**src/rtl/id_ex_stage.sv**
```systemverilog
// ID/EX pipeline stage: immediate extension, EX/MEM operand forwarding,
// load-use hazard detection and a registered valid/ready boundary.
module id_ex_stage #(
  parameter int DATA_W = 16,
  parameter int IMM_W  = 8,
  parameter int REG_AW = 4,
  parameter int CNT_W  = 16
) (
  input  logic              clk,
  input  logic              rst_n,
  input  logic              in_valid,
  output logic              in_ready,
  input  logic [REG_AW-1:0] rs1_addr,
  input  logic [REG_AW-1:0] rs2_addr,
  input  logic [REG_AW-1:0] rd_addr,
  input  logic              rd_wr_en,
  input  logic              is_load,
  input  logic [IMM_W-1:0]  imm_in,
  input  logic [1:0]        imm_mode,
  input  logic [DATA_W-1:0] rs1_rdata,
  input  logic [DATA_W-1:0] rs2_rdata,
  input  logic              ex_wr_en,
  input  logic              ex_is_load,
  input  logic [REG_AW-1:0] ex_rd_addr,
  input  logic [DATA_W-1:0] ex_result,
  input  logic              mem_wr_en,
  input  logic [REG_AW-1:0] mem_rd_addr,
  input  logic [DATA_W-1:0] mem_result,
  input  logic              flush,
  input  logic              ex_ready,
  output logic              out_valid,
  output logic [DATA_W-1:0] out_rs1_data,
  output logic [DATA_W-1:0] out_rs2_data,
  output logic [DATA_W-1:0] out_imm,
  output logic [REG_AW-1:0] out_rd_addr,
  output logic              out_rd_wr_en,
  output logic              out_is_load,
  output logic              hazard_stall,
  output logic [CNT_W-1:0]  stall_count
);

  localparam int PAD_W = DATA_W - IMM_W;

  function automatic logic [DATA_W-1:0] ext_imm(input logic [IMM_W-1:0] imm,
                                                input logic [1:0] mode);
    logic [DATA_W-1:0] sx;
    sx = {{PAD_W{imm[IMM_W-1]}}, imm};
    case (mode)
      2'b00:   ext_imm = sx;
      2'b01:   ext_imm = {{PAD_W{1'b0}}, imm};
      2'b10:   ext_imm = sx << 1;
      2'b11:   ext_imm = {imm, {PAD_W{1'b0}}};
      default: ext_imm = sx;
    endcase
  endfunction

  // A load in EX has no data yet, so it never forwards; that case is the hazard.
  function automatic logic [DATA_W-1:0] fwd(input logic [REG_AW-1:0] addr,
                                            input logic [DATA_W-1:0] rdata);
    if (ex_wr_en && !ex_is_load && (ex_rd_addr == addr))
      fwd = ex_result;
    else if (mem_wr_en && (mem_rd_addr == addr))
      fwd = mem_result;
    else
      fwd = rdata;
  endfunction

  logic              out_valid_r;
  logic [DATA_W-1:0] rs1_data_r, rs2_data_r, imm_r;
  logic [REG_AW-1:0] rd_addr_r;
  logic              rd_wr_en_r, is_load_r;
  logic [CNT_W-1:0]  stall_cnt_r;
  logic              adv_s, xfer_s, hazard_s;

  assign hazard_s = in_valid & out_valid_r & ex_wr_en & ex_is_load &
                    ((ex_rd_addr == rs1_addr) | (ex_rd_addr == rs2_addr));
  assign adv_s    = ~out_valid_r | ex_ready;
  assign in_ready = adv_s & ~hazard_s & ~flush;
  assign xfer_s   = in_valid & in_ready;

  // ID/EX boundary register: flush beats transfer beats bubble beats hold.
  always_ff @(posedge clk or negedge rst_n) begin
    if (!rst_n) begin
      out_valid_r <= 1'b0;
      rs1_data_r  <= {DATA_W{1'b0}};
      rs2_data_r  <= {DATA_W{1'b0}};
      imm_r       <= {DATA_W{1'b0}};
      rd_addr_r   <= {REG_AW{1'b0}};
      rd_wr_en_r  <= 1'b0;
      is_load_r   <= 1'b0;
    end else if (flush) begin
      out_valid_r <= 1'b0;
    end else if (xfer_s) begin
      out_valid_r <= 1'b1;
      rs1_data_r  <= fwd(rs1_addr, rs1_rdata);
      rs2_data_r  <= fwd(rs2_addr, rs2_rdata);
      imm_r       <= ext_imm(imm_in, imm_mode);
      rd_addr_r   <= rd_addr;
      rd_wr_en_r  <= rd_wr_en;
      is_load_r   <= is_load;
    end else if (adv_s) begin
      out_valid_r <= 1'b0;
    end else begin
      out_valid_r <= out_valid_r;
    end
  end

  // Saturating count of load-use stall cycles.
  always_ff @(posedge clk or negedge rst_n) begin
    if (!rst_n)
      stall_cnt_r <= {CNT_W{1'b0}};
    else if (hazard_s && (stall_cnt_r != {CNT_W{1'b1}}))
      stall_cnt_r <= stall_cnt_r + {{(CNT_W-1){1'b0}}, 1'b1};
    else
      stall_cnt_r <= stall_cnt_r;
  end

  assign out_valid    = out_valid_r;
  assign out_rs1_data = rs1_data_r;
  assign out_rs2_data = rs2_data_r;
  assign out_imm      = imm_r;
  assign out_rd_addr  = rd_addr_r;
  assign out_rd_wr_en = rd_wr_en_r;
  assign out_is_load  = is_load_r;
  assign hazard_stall = hazard_s;
  assign stall_count  = stall_cnt_r;

endmodule

```
**config.mk**
```make
export PLATFORM = ihp-sg13g2
export DESIGN_NAME = id_ex_stage
export DESIGN_NICKNAME = d
export VERILOG_FILES = /design/src/rtl/id_ex_stage.sv
export SDC_FILE = /design/constraint.sdc
export NUM_CORES = 1
export LEC_CHECK = 0
export ABC_CLOCK_PERIOD_IN_PS = 3300
export BUFFER_PORTS_ARGS = -buffer_cell sg13g2_buf_1
export CORE_UTILIZATION = 54
export CTS_CLUSTER_DIAMETER = 80
export DETAILED_ROUTE_END_ITERATION = 8
export HOLD_SLACK_MARGIN = 0.08
export PLACE_DENSITY = 0.83
export SLEW_MARGIN = 25
export SYNTH_ARGS = -nofsm -noshare
export SYNTH_HDL_FRONTEND = slang
export SYNTH_SLANG_ARGS = --single-unit
```
**constraint.sdc**
```tcl
create_clock -name clk -period 3.3 [get_ports clk]
set_input_delay 0.33 -clock clk [delete_from_list [all_inputs] [get_ports clk]]
set_output_delay 0.33 -clock clk [all_outputs]
set_load 0.05 [all_outputs]
```
==> results.json, run 1 <==
{
  "cellLeakagePower_nw": 299,
  "swShare_pct": 25.9,
  "nFillCells": 650,
  "finalCritPeriodShare_pct": 55.1,
  "worst_ep_required_time_ns": 2.97,
  "drc": 0,
  "fp.dieH_um": 151,
  "via_count": 4286,
  "diodes": 0,
  "switchingPower_uw": 627,
  "worst_pin_slew_ns": 0.531,
  "dpl_cell_area_mm2": 0.00860,
  "worst-path-buf-inv": 4,
  "multi_input_area_mm2": 0.00337,
  "critPathMaxFanout": 8,
  "path_cells": "buf_1 > xnor2_1 > nand4_1 > a21o_1 > inv_2 > buf_1 > buf_1",
  "final-seq-area_mm2": 0.00348,
  "taps": 0,
  "synth.avg_cell_area_um2": 16.4,
  "die_x_um": 151,
  "period_minus_slack_ns": 1.82,
  "synthDistinctLibCells": 28,
  "hold_viol": 0,
  "critPathCaptureType": "output pin",
  "drive_gt1_share_pct": 3.45,
  "drv_fanout": 1,
  "vdd_drop_max_mv": 3.08,
  "intPower_mw": 1.79,
  "numCtsBuffers": 17,
  "synthCells": 442,
  "routed_wl_mm": 18.6,
  "max_stage_delay_ns": 0.25,
  "postCtsSetupBuffers": 0,
  "netlist_area_mm2": 0.00724,
  "rsz0062_at_grt": "no",
  "arrival_ns": 1.49,
  "synth_most_common_cell": "o21ai_1",
  "use_metal4_pct": 0.122,
  "synth-main-ff-cell": "dfrbpq_1",
  "cts_root_buf": "buf_4",
  "worstSetupPathType": "input port to output pin",
  "first_iter_violations": 373,
  "layout.nets": 764,
  "gr-max-usage-layer": "Metal2",
  "grtUsagemetal2_pct": 31.0,
  "status": "complete, but fails checks",
  "synth_area_leaders": "dfrbpq_1, o21ai_1, a221oi_1, a21oi_1, xnor2_1",
  "vias_per_cell": 6.43,
  "synth_top_area_cell": "dfrbpq_1",
  "area_growth_pct": 25.0,
  "start_kind": "input port",
  "max_freq_mhz": 550,
  "critPathSlowestCell": "buf_1",
  "grt_pass1_vias": 4195,
  "wire_per_inst_um": 27.9,
  "yosys_warnings": 1,
  "ys_seq_elements": 71,
  "drtPass1Iterations": 5,
  "globalplace.congestion": 0.604,
  "hpwl_mm": 15.4,
  "synth_common_cells": "o21ai_1, dfrbpq_1, a21oi_1, nand2_1, a221oi_1",
  "fin_area_mm2": 0.00904,
  "start_util_pct": 55.4,
  "portBuffers": 176,
  "grt_pass1_wl_mm": 28.5,
  "fin_skew_ns": 0.00450,
  "synth-seq-area-share_pct": 48.1,
  "max-slew-margin-rel_pct": 78.8,
  "crit_family": "buffers and inverters",
  "crit_top_cell": "buf_1",
  "seq_power_share_pct": 55.5,
  "syn_nets": 546,
  "cts.htree.levels": 4,
  "cts_buffer_depth": 2,
  "cts_hold_repair.buffers": 0,
  "tritoncts": "done",
  "antenna_found_initial": 0,
  "finalMaxSlewViolations": 0,
  "p_clk_share_pct": 25.7,
  "failed_checks": "fanout limit",
  "metal3_usage_pct": 15.2,
  "rows": 30,
  "hold_class": "input port to flip-flop",
  "clock-sinks": 71,
  "power_density_mw_per_mm2": 267,
  "io_pins": 177,
  "ctsResizeCount": 0,
  "yosysTopAreaCellShare_pct": 48.1,
  "pwr-share-comb_pct": 18.8,
  "finalCoreUtilization_pct": 69.2,
  "insertion_delay_ns": 0.33,
  "fin_tns_setup_ns": 0,
  "path_clk_slew_ns": 0.03,
  "grt_max_degree": 17,
  "ant_nets": 0,
  "core-area_mm2": 0.0131,
  "cap_violations": 0,
  "grt.total_usage_pct": 11.1,
  "die_area_mm2": 0.0227,
  "setup_viol": 0,
  "grt-ovfl-total": 0
}
layout make-up:
cell class | count | share of cell area [%]
Clock buffer | 17 | 4.33
Clock inverter | 9 | 0.542
Inverter | 5 | 0.321
Multi-Input combinational cell | 328 | 37.3
Sequential cell | 71 | 38.5
Timing Repair Buffer | 237 | 19.0
through the flow:
step | cells | total power [mW] | hold slack [ns] | worst slack [ns]
2_1_floorplan | 442 | 1.66 | 0.412 | 1.68
3_3_place_gp | 641 | 1.80 | 0.279 | 1.43
3_5_place_dp | 641 | 1.81 | 0.283 | 1.38
4_1_cts | 667 | 2.42 | 0.165 | 1.49
5_1_grt | 667 | 2.51 | 0.159 | 1.39
6_report | 667 | 2.42 | 0.176 | 1.48
power groups by stage:
stage          registers, mW  logic [mW]  clock network (mW)
5_1_grt                 1.35       0.487               0.668
3_5_place_dp            1.35       0.454                   0
3_3_place_gp            1.35       0.447                   0
2_1_floorplan           1.53       0.130                   0
6_report                1.34       0.455               0.622
4_1_cts                 1.34       0.456               0.627
registers in the layout, indices dropped and copies added, names as in the netlist:
| register | cells |
|---|---|
| stall_count | 16 |
| out_rd_addr | 4 |
| out_valid | 1 |
| out_rs2_data | 16 |
| out_is_load | 1 |
| out_imm | 16 |
| out_rd_wr_en | 1 |
| out_rs1_data | 16 |
worst reg2reg max path, stage by stage (launching register included):
cell and delay, ns:
dfrbpq_1 0.25, nand4_1 0.26, nor4_2 0.32, a221oi_1 0.33, buf_1 0.19, nand4_1 0.08, xnor2_1 0.09
cells by family after synthesis:
kind of cell	share of synthesized area, %
buffers and inverters	5.29
XOR/XNOR	5.82
flip-flops	48.1
AND/OR/NAND/NOR	13.9
multiplexers	2.01
AO/OA/AOI/OAI	24.9
placed cells by master (no fill, tap or decap):
master	Yosys	layout
a21o_1	1	1
a21oi_1	40	40
a221oi_1	33	33
a22oi_1	7	7
and2_1	18	18
and4_1	3	3
buf_1	20	237
buf_4	3	1
buf_8	2	16
dfrbpq_1	71	71
inv_1	4	13
inv_2	1	1
mux2_1	8	8
nand2_1	38	38
nand2_2	2	2
nand2b_1	6	6
nand3_1	6	6
nand3b_1	1	1
nand4_1	10	10
nor2_1	22	22
nor2b_1	3	3
nor3_1	1	1
nor4_1	1	1
nor4_2	3	3
o21ai_1	96	96
xnor2_1	20	20
xor2_1	9	9
per-layer routing:
metal,routed length [um],up-vias
Metal5,5,-
Metal4,1080,4
Metal3,7160,212
Metal2,10300,1971
Metal1,-,2099
worst paths after layout:
path                                                   start                           end  slack, ns  cells after the start
worst max-delay path                           ex_rd_addr[0]                  hazard_stall       1.48                      7
worst min-delay path                                   flush         out_valid$_DFFE_PN0P_       0.18                      2
worst max register to register    stall_count[0]$_DFFE_PN0P_    stall_count[3]$_DFFE_PN0P_       1.64                      6
worst min register to register  out_rs2_data[12]$_DFFE_PN0P_  out_rs2_data[12]$_DFFE_PN0P_       0.29                      2
max in group asynchronous                              rst_n        out_imm[0]$_DFFE_PN0P_       2.22                      4
min in group asynchronous                              rst_n    stall_count[1]$_DFFE_PN0P_       0.31                      1
(Power assumes the default switching activity.)
==> run 2, diff against run 1 <==
ABC_AREA = 1   (was unset)
ABC_CLOCK_PERIOD_IN_PS = 1500   (was 3300)
CORE_UTILIZATION = 46   (was 54)
PLACE_DENSITY = 0.75   (was 0.83)
clock period = 1.5 ns   (was 3.3 ns; I/O delays follow)
==> results.json, run 2 <==
{
  "status": "complete, but fails checks",
  "failed_checks": "fanout limit",
  "io_pins": 177,
  "layout_common_cells": "buf_1, o21ai_1, dfrbpq_1, nand2_1, mux2_1",
  "ant_nets": 0,
  "finalNonFillerCells": 727,
  "clock-sinks": 71,
  "critPathMaxFanout": 4,
  "fin_skew_ns": 0.00570,
  "core-area_mm2": 0.0151,
  "synthDistinctLibCells": 23,
  "synth_top_area_cell": "dfrbpq_1",
  "synth.avg_cell_area_um2": 16.1,
  "antenna_found_initial": 0,
  "finalMaxSlewViolations": 0,
  "cts.htree.levels": 4,
  "period_minus_slack_ns": 1.47,
  "worstSetupPathType": "flip-flop to flip-flop",
  "wl_metal4_um": 641,
  "layout.nets": 818,
  "path_clk_slew_ns": 0.03,
  "drc": 0,
  "vias_per_cell": 5.54,
  "die_area_mm2": 0.0257,
  "synth-seq-area-share_pct": 48.1,
  "drv_fanout": 1,
  "portBuffers": 176,
  "diodes": 0,
  "grt_pass1_vias": 4158,
  "cellLeakagePower_nw": 390,
  "cts_buffer_depth": 2,
  "grt.total_usage_pct": 9.40,
  "cap_violations": 0,
  "syn_nets": 553,
  "critPathCaptureType": "flip-flop",
  "taps": 0,
  "wire_per_inst_um": 24.8,
  "wl_metal2_mm": 9.77,
  "max-slew-margin-rel_pct": 88.6,
  "ys_seq_elements": 71,
  "worst_ep_required_time_ns": 1.71,
  "power_density_mw_per_mm2": 566,
  "synth_area_leaders": "dfrbpq_1, mux2_1, o21ai_1, nand2_1, nand2b_1",
  "cts_root_buf": "buf_4",
  "dr_wl_metal3_mm": 7.59,
  "hpwl_mm": 14.8,
  "layout_commonest_cell": "buf_1",
  "insertion_delay_ns": 0.33,
  "r2r_slack_ns": 0.03,
  "finalCritPeriodShare_pct": 98.0,
  "yosys_warnings": 1,
  "worst_pin_slew_ns": 0.287,
  "grt_pass1_wl_mm": 27.9,
  "yosysTopAreaCellShare_pct": 48.1,
  "drive_gt1_share_pct": 10.5,
  "rsz0062_at_grt": "yes",
  "hold_viol": 0,
  "synth_common_cells": "dfrbpq_1, o21ai_1, nand2_1, mux2_1, nand2b_1",
  "max_freq_mhz": 680,
  "start_kind": "flip-flop",
  "setup_viol": 0,
  "die_x_um": 160,
  "rows": 32,
  "numCtsBuffers": 17,
  "fp.dieH_um": 160,
  "drtPass1Iterations": 5,
  "via_count": 4025,
  "nFillCells": 808,
  "area_growth_pct": 35.2,
  "tritoncts": "done",
  "synthCells": 449,
  "globalplace.congestion": 0.598,
  "finalPower_mw": 5.53,
  "routed_wl_mm": 18.0,
  "vdd_drop_max_mv": 17.1,
  "synth-main-ff-cell": "dfrbpq_1",
  "grt-ovfl-total": 0,
  "arrival_ns": 1.68,
  "netlist_area_mm2": 0.00724,
  "start_util_pct": 47.9,
  "hold_class": "input port to flip-flop",
  "dp_cells": 675,
  "grt_max_degree": 17,
  "first_iter_violations": 176
}
run 2: cell types whose count changed after synthesis, moves of 20 or more:
cell,change
nand2_2,+20
nand2b_1,+29
o21ai_1,-25
a21oi_1,-22
mux2_1,+30
a221oi_1,-33
run 2: metrics by stage:
| stage | setup WS, ns | setup TNS (ns) | area, um2 | hold slack [ns] | util, % |
|---|---|---|---|---|---|
| 4_1_cts | 0.0548 | 0 | 9720 | 0.103 | 64.4 |
| 5_1_grt | -0.107 | -1.24 | 9780 | 0.104 | 64.8 |
| 2_1_floorplan | -0.269 | -3.59 | 7280 | 0.231 | - |
| 6_report | 0.0293 | 0 | 9780 | 0.112 | 64.8 |
| 3_5_place_dp | -0.0258 | -0.129 | 8960 | 0.294 | 59.3 |
| 3_3_place_gp | 0.0853 | 0 | 8960 | 0.292 | 59.3 |
run 2: kinds of logic (layout without fill, tap and decap cells):
| family | Yosys count | count (layout) | share of synthesized area [%] |
|---|---|---|---|
| compound gates | 103 | 103 | 13.3 |
| xor+xnor | 19 | 19 | 3.81 |
| buf+inv | 48 | 326 | 4.79 |
| flops | 71 | 71 | 48.1 |
| mux | 38 | 38 | 9.53 |
| simple gates | 170 | 170 | 20.5 |
run 2: timing repair:
item                       4_1_cts  5_1_grt
setup endpoints to repair        0       16
hold buffers                    17        0
resized for setup                0       11
setup buffers                    0        3
hold endpoints to repair        19        0
run 2: metal layers:
layer / global-route usage [%] / vias to the layer above / share of wire [%]
Metal3: 14.4 / 105 / 42
Metal2: 24.3 / 1795 / 54
Metal4: 0 / 0 / 3.6
Metal1: - / 2125 / -
Metal5: 0 / - / 0
run 2: final timing paths:
kind	start	end	cells past startpoint
worst min-delay path	imm_mode[1]	out_imm[15]$_DFFE_PN0P_	3
max in group asynchronous	rst_n	out_rs1_data[0]$_DFFE_PN0P_	5
worst min register to register	stall_count[8]$_DFFE_PN0P_	stall_count[8]$_DFFE_PN0P_	2
worst max-delay path	stall_count[0]$_DFFE_PN0P_	stall_count[12]$_DFFE_PN0P_	12
min in group asynchronous	rst_n	out_rs1_data[9]$_DFFE_PN0P_	2
worst max register to register	stall_count[0]$_DFFE_PN0P_	stall_count[12]$_DFFE_PN0P_	12
run 2: final cells by class:
type / count / area, um2 / share of cell area, %
Clock buffer: 23 / 435 / 4.45
Clock inverter: 9 / 49.0 / 0.501
Inverter: 19 / 107 / 1.09
Multi-Input combinational cell: 330 / 3410 / 34.9
Sequential cell: 71 / 3490 / 35.7
Timing Repair Buffer: 275 / 2290 / 23.4
run 2: worst max-delay path: stages, from the launching register on:
cell	delay [ns]
dfrbpq_2	0.19
nand2_2	0.06
nor3_2	0.08
nand4_1	0.11
buf_2	0.11
nor3_2	0.09
nand3_1	0.13
nor3_2	0.10
nand3_1	0.14
buf_2	0.13
buf_2	0.10
nand3_1	0.06
nand2_2	0.06
run 2: power by group:
group          switching, mW  total (mW)  internal (mW)
combinational          0.786        1.15          0.368
sequential            0.0958        2.98           2.89
clock                  0.532        1.40          0.865
==> run 3, diff against run 2 <==
BUFFER_PORTS_ARGS = unset   (was -buffer_cell sg13g2_buf_1)
CORE_UTILIZATION = 40   (was 46)
DONT_BUFFER_PORTS = 1   (was unset)
PLACE_DENSITY = 0.54   (was 0.75)
==> results.json, run 3 (synthesis gave the netlist of run 2 again) <==
{
  "critPathMaxFanout": 8,
  "finalCoreUtilization_pct": 50.4,
  "status": "complete, but fails checks",
  "cts_buffer_depth": 2,
  "vias_per_cell": 5.95,
  "max_freq_mhz": 691,
  "critPathCaptureType": "flip-flop",
  "intPower_mw": 4.03,
  "failed_checks": "fanout limit",
  "numCtsBuffers": 17,
  "core-area_mm2": 0.0177,
  "nFillCells": 1041,
  "worst_ep_required_time_ns": 1.72,
  "hold_slack_ns": 0.107,
  "fin_area_mm2": 0.00892,
  "finalCritPeriodShare_pct": 96.5,
  "rsz0062_at_grt": "yes",
  "cts_root_buf": "buf_4",
  "hpwl_mm": 13.2,
  "grt.total_usage_pct": 7.98,
  "setup_viol": 0,
  "start_kind": "flip-flop",
  "die_x_um": 169,
  "drv_fanout": 2,
  "layout_commonest_cell": "o21ai_1",
  "hold_viol": 0,
  "grt_pass1_vias": 3554,
  "path_clk_slew_ns": 0.04,
  "pwr-share-comb_pct": 9.0,
  "tritoncts": "done",
  "finalMaxSlewViolations": 0,
  "drive_gt1_share_pct": 14.3,
  "seq_power_share_pct": 64.4,
  "fin_tns_setup_ns": 0,
  "place_ws_ns": -0.0111,
  "worst_slack_ns": 0.0528,
  "vdd_drop_max_mv": 6.66,
  "max-slew-margin-rel_pct": 87.7,
  "period_minus_slack_ns": 1.45,
  "insertion_delay_ns": 0.33,
  "switchingPower_mw": 1.39,
  "cap_violations": 0,
  "clock-sinks": 71,
  "layout_common_cells": "o21ai_1, dfrbpq_1, buf_1, nand2_1, mux2_1",
  "worst_pin_slew_ns": 0.308,
  "fin_skew_ns": 0.00671,
  "final-seq-area_mm2": 0.00349,
  "area_growth_pct": 23.3,
  "ant_nets": 0,
  "rows": 35,
  "finalPower_mw": 5.42,
  "fp.dieH_um": 169,
  "power_density_mw_per_mm2": 607,
  "multi_input_area_mm2": 0.00343,
  "start_util_pct": 40.8,
  "arrival_ns": 1.66,
  "finalNonFillerCells": 568,
  "globalplace.congestion": 0.559,
  "die_area_mm2": 0.0287,
  "layout.nets": 659,
  "routed_wl_mm": 17.1,
  "io_pins": 177,
  "worstSetupPathType": "flip-flop to flip-flop",
  "grt-ovfl-total": 0,
  "drtPass1Iterations": 5,
  "drc": 0,
  "taps": 0,
  "grt_pass1_wl_mm": 25.4,
  "first_iter_violations": 110,
  "hold_class": "input port to flip-flop",
  "grt_max_degree": 72,
  "dpl_cell_area_mm2": 0.00766,
  "via_count": 3382,
  "dp_cells": 488,
  "cts.htree.levels": 4,
  "diodes": 0,
  "p_clk_share_pct": 26.7,
  "antenna_found_initial": 0,
  "wire_per_inst_um": 30.1,
  "portBuffers": 0,
  "swShare_pct": 25.6,
  "cellLeakagePower_nw": 607
}
run 3: cell types whose count changed in the layout (fill, tap and decap cells not counted), sizes merged:
cell,previous run,this run
buf,281,104
dlygate4sd3,17,35
run 3: timing repair:
item                                   4_1_cts  5_1_grt
resized for setup                            1       13
endpoints found under the hold margin      126       71
setup buffers                                8        5
hold buffers                                34        2
pin swaps                                    3       17
setup endpoints to repair                   15       17
run 3: path summary, 6_finish.rpt:
check / start / end / slack (ns) / cells after the start
min in group asynchronous: rst_n / stall_count[7]$_DFFE_PN0P_ / 0.52 / 2
max reg2reg: stall_count[1]$_DFFE_PN0P_ / stall_count[9]$_DFFE_PN0P_ / 0.05 / 11
max: stall_count[1]$_DFFE_PN0P_ / stall_count[9]$_DFFE_PN0P_ / 0.05 / 11
max in group asynchronous: rst_n / out_rs2_data[13]$_DFFE_PN0P_ / 0.92 / 2
min reg2reg: stall_count[13]$_DFFE_PN0P_ / stall_count[13]$_DFFE_PN0P_ / 0.37 / 2
min: imm_mode[0] / out_imm[9]$_DFFE_PN0P_ / 0.11 / 3
run 3: cell type report:
class | instances | area share (%)
Clock buffer | 23 | 4.88
Inverter | 19 | 1.18
Multi-Input combinational cell | 330 | 38.5
Timing Repair Buffer | 116 | 15.8
Clock inverter | 9 | 0.549
Sequential cell | 71 | 39.1
run 3: critical path: stages (launching register included):
cell      delay, ns
dfrbpq_2       0.19
nand2_2        0.06
nor3_2         0.11
nand4_1        0.16
nor3_2         0.12
nand3_1        0.14
nor3_2         0.13
nand3_1        0.12
buf_2          0.12
buf_8          0.09
nand3_1        0.05
nand2_2        0.05
run 3: layer usage:
layer,share of wire [%],wire length [um],GRT usage (%),up-vias
Metal1,-,-,-,1801
Metal2,53,9020,19.4,1518
Metal3,45,7670,12.9,63
Metal4,2.3,385,0.287,0
Metal5,0,0,0,-
run 3: power groups by stage:
stage | clock, mW | sequential (mW) | combinational (mW)
after floorplan | 0 | 3.46 | 0.295
after global placement | 0 | 3.52 | 0.382
after detailed placement | 0 | 3.52 | 0.391
after CTS | 1.47 | 3.50 | 0.456
after global routing | 1.56 | 3.52 | 0.542
final | 1.44 | 3.49 | 0.486
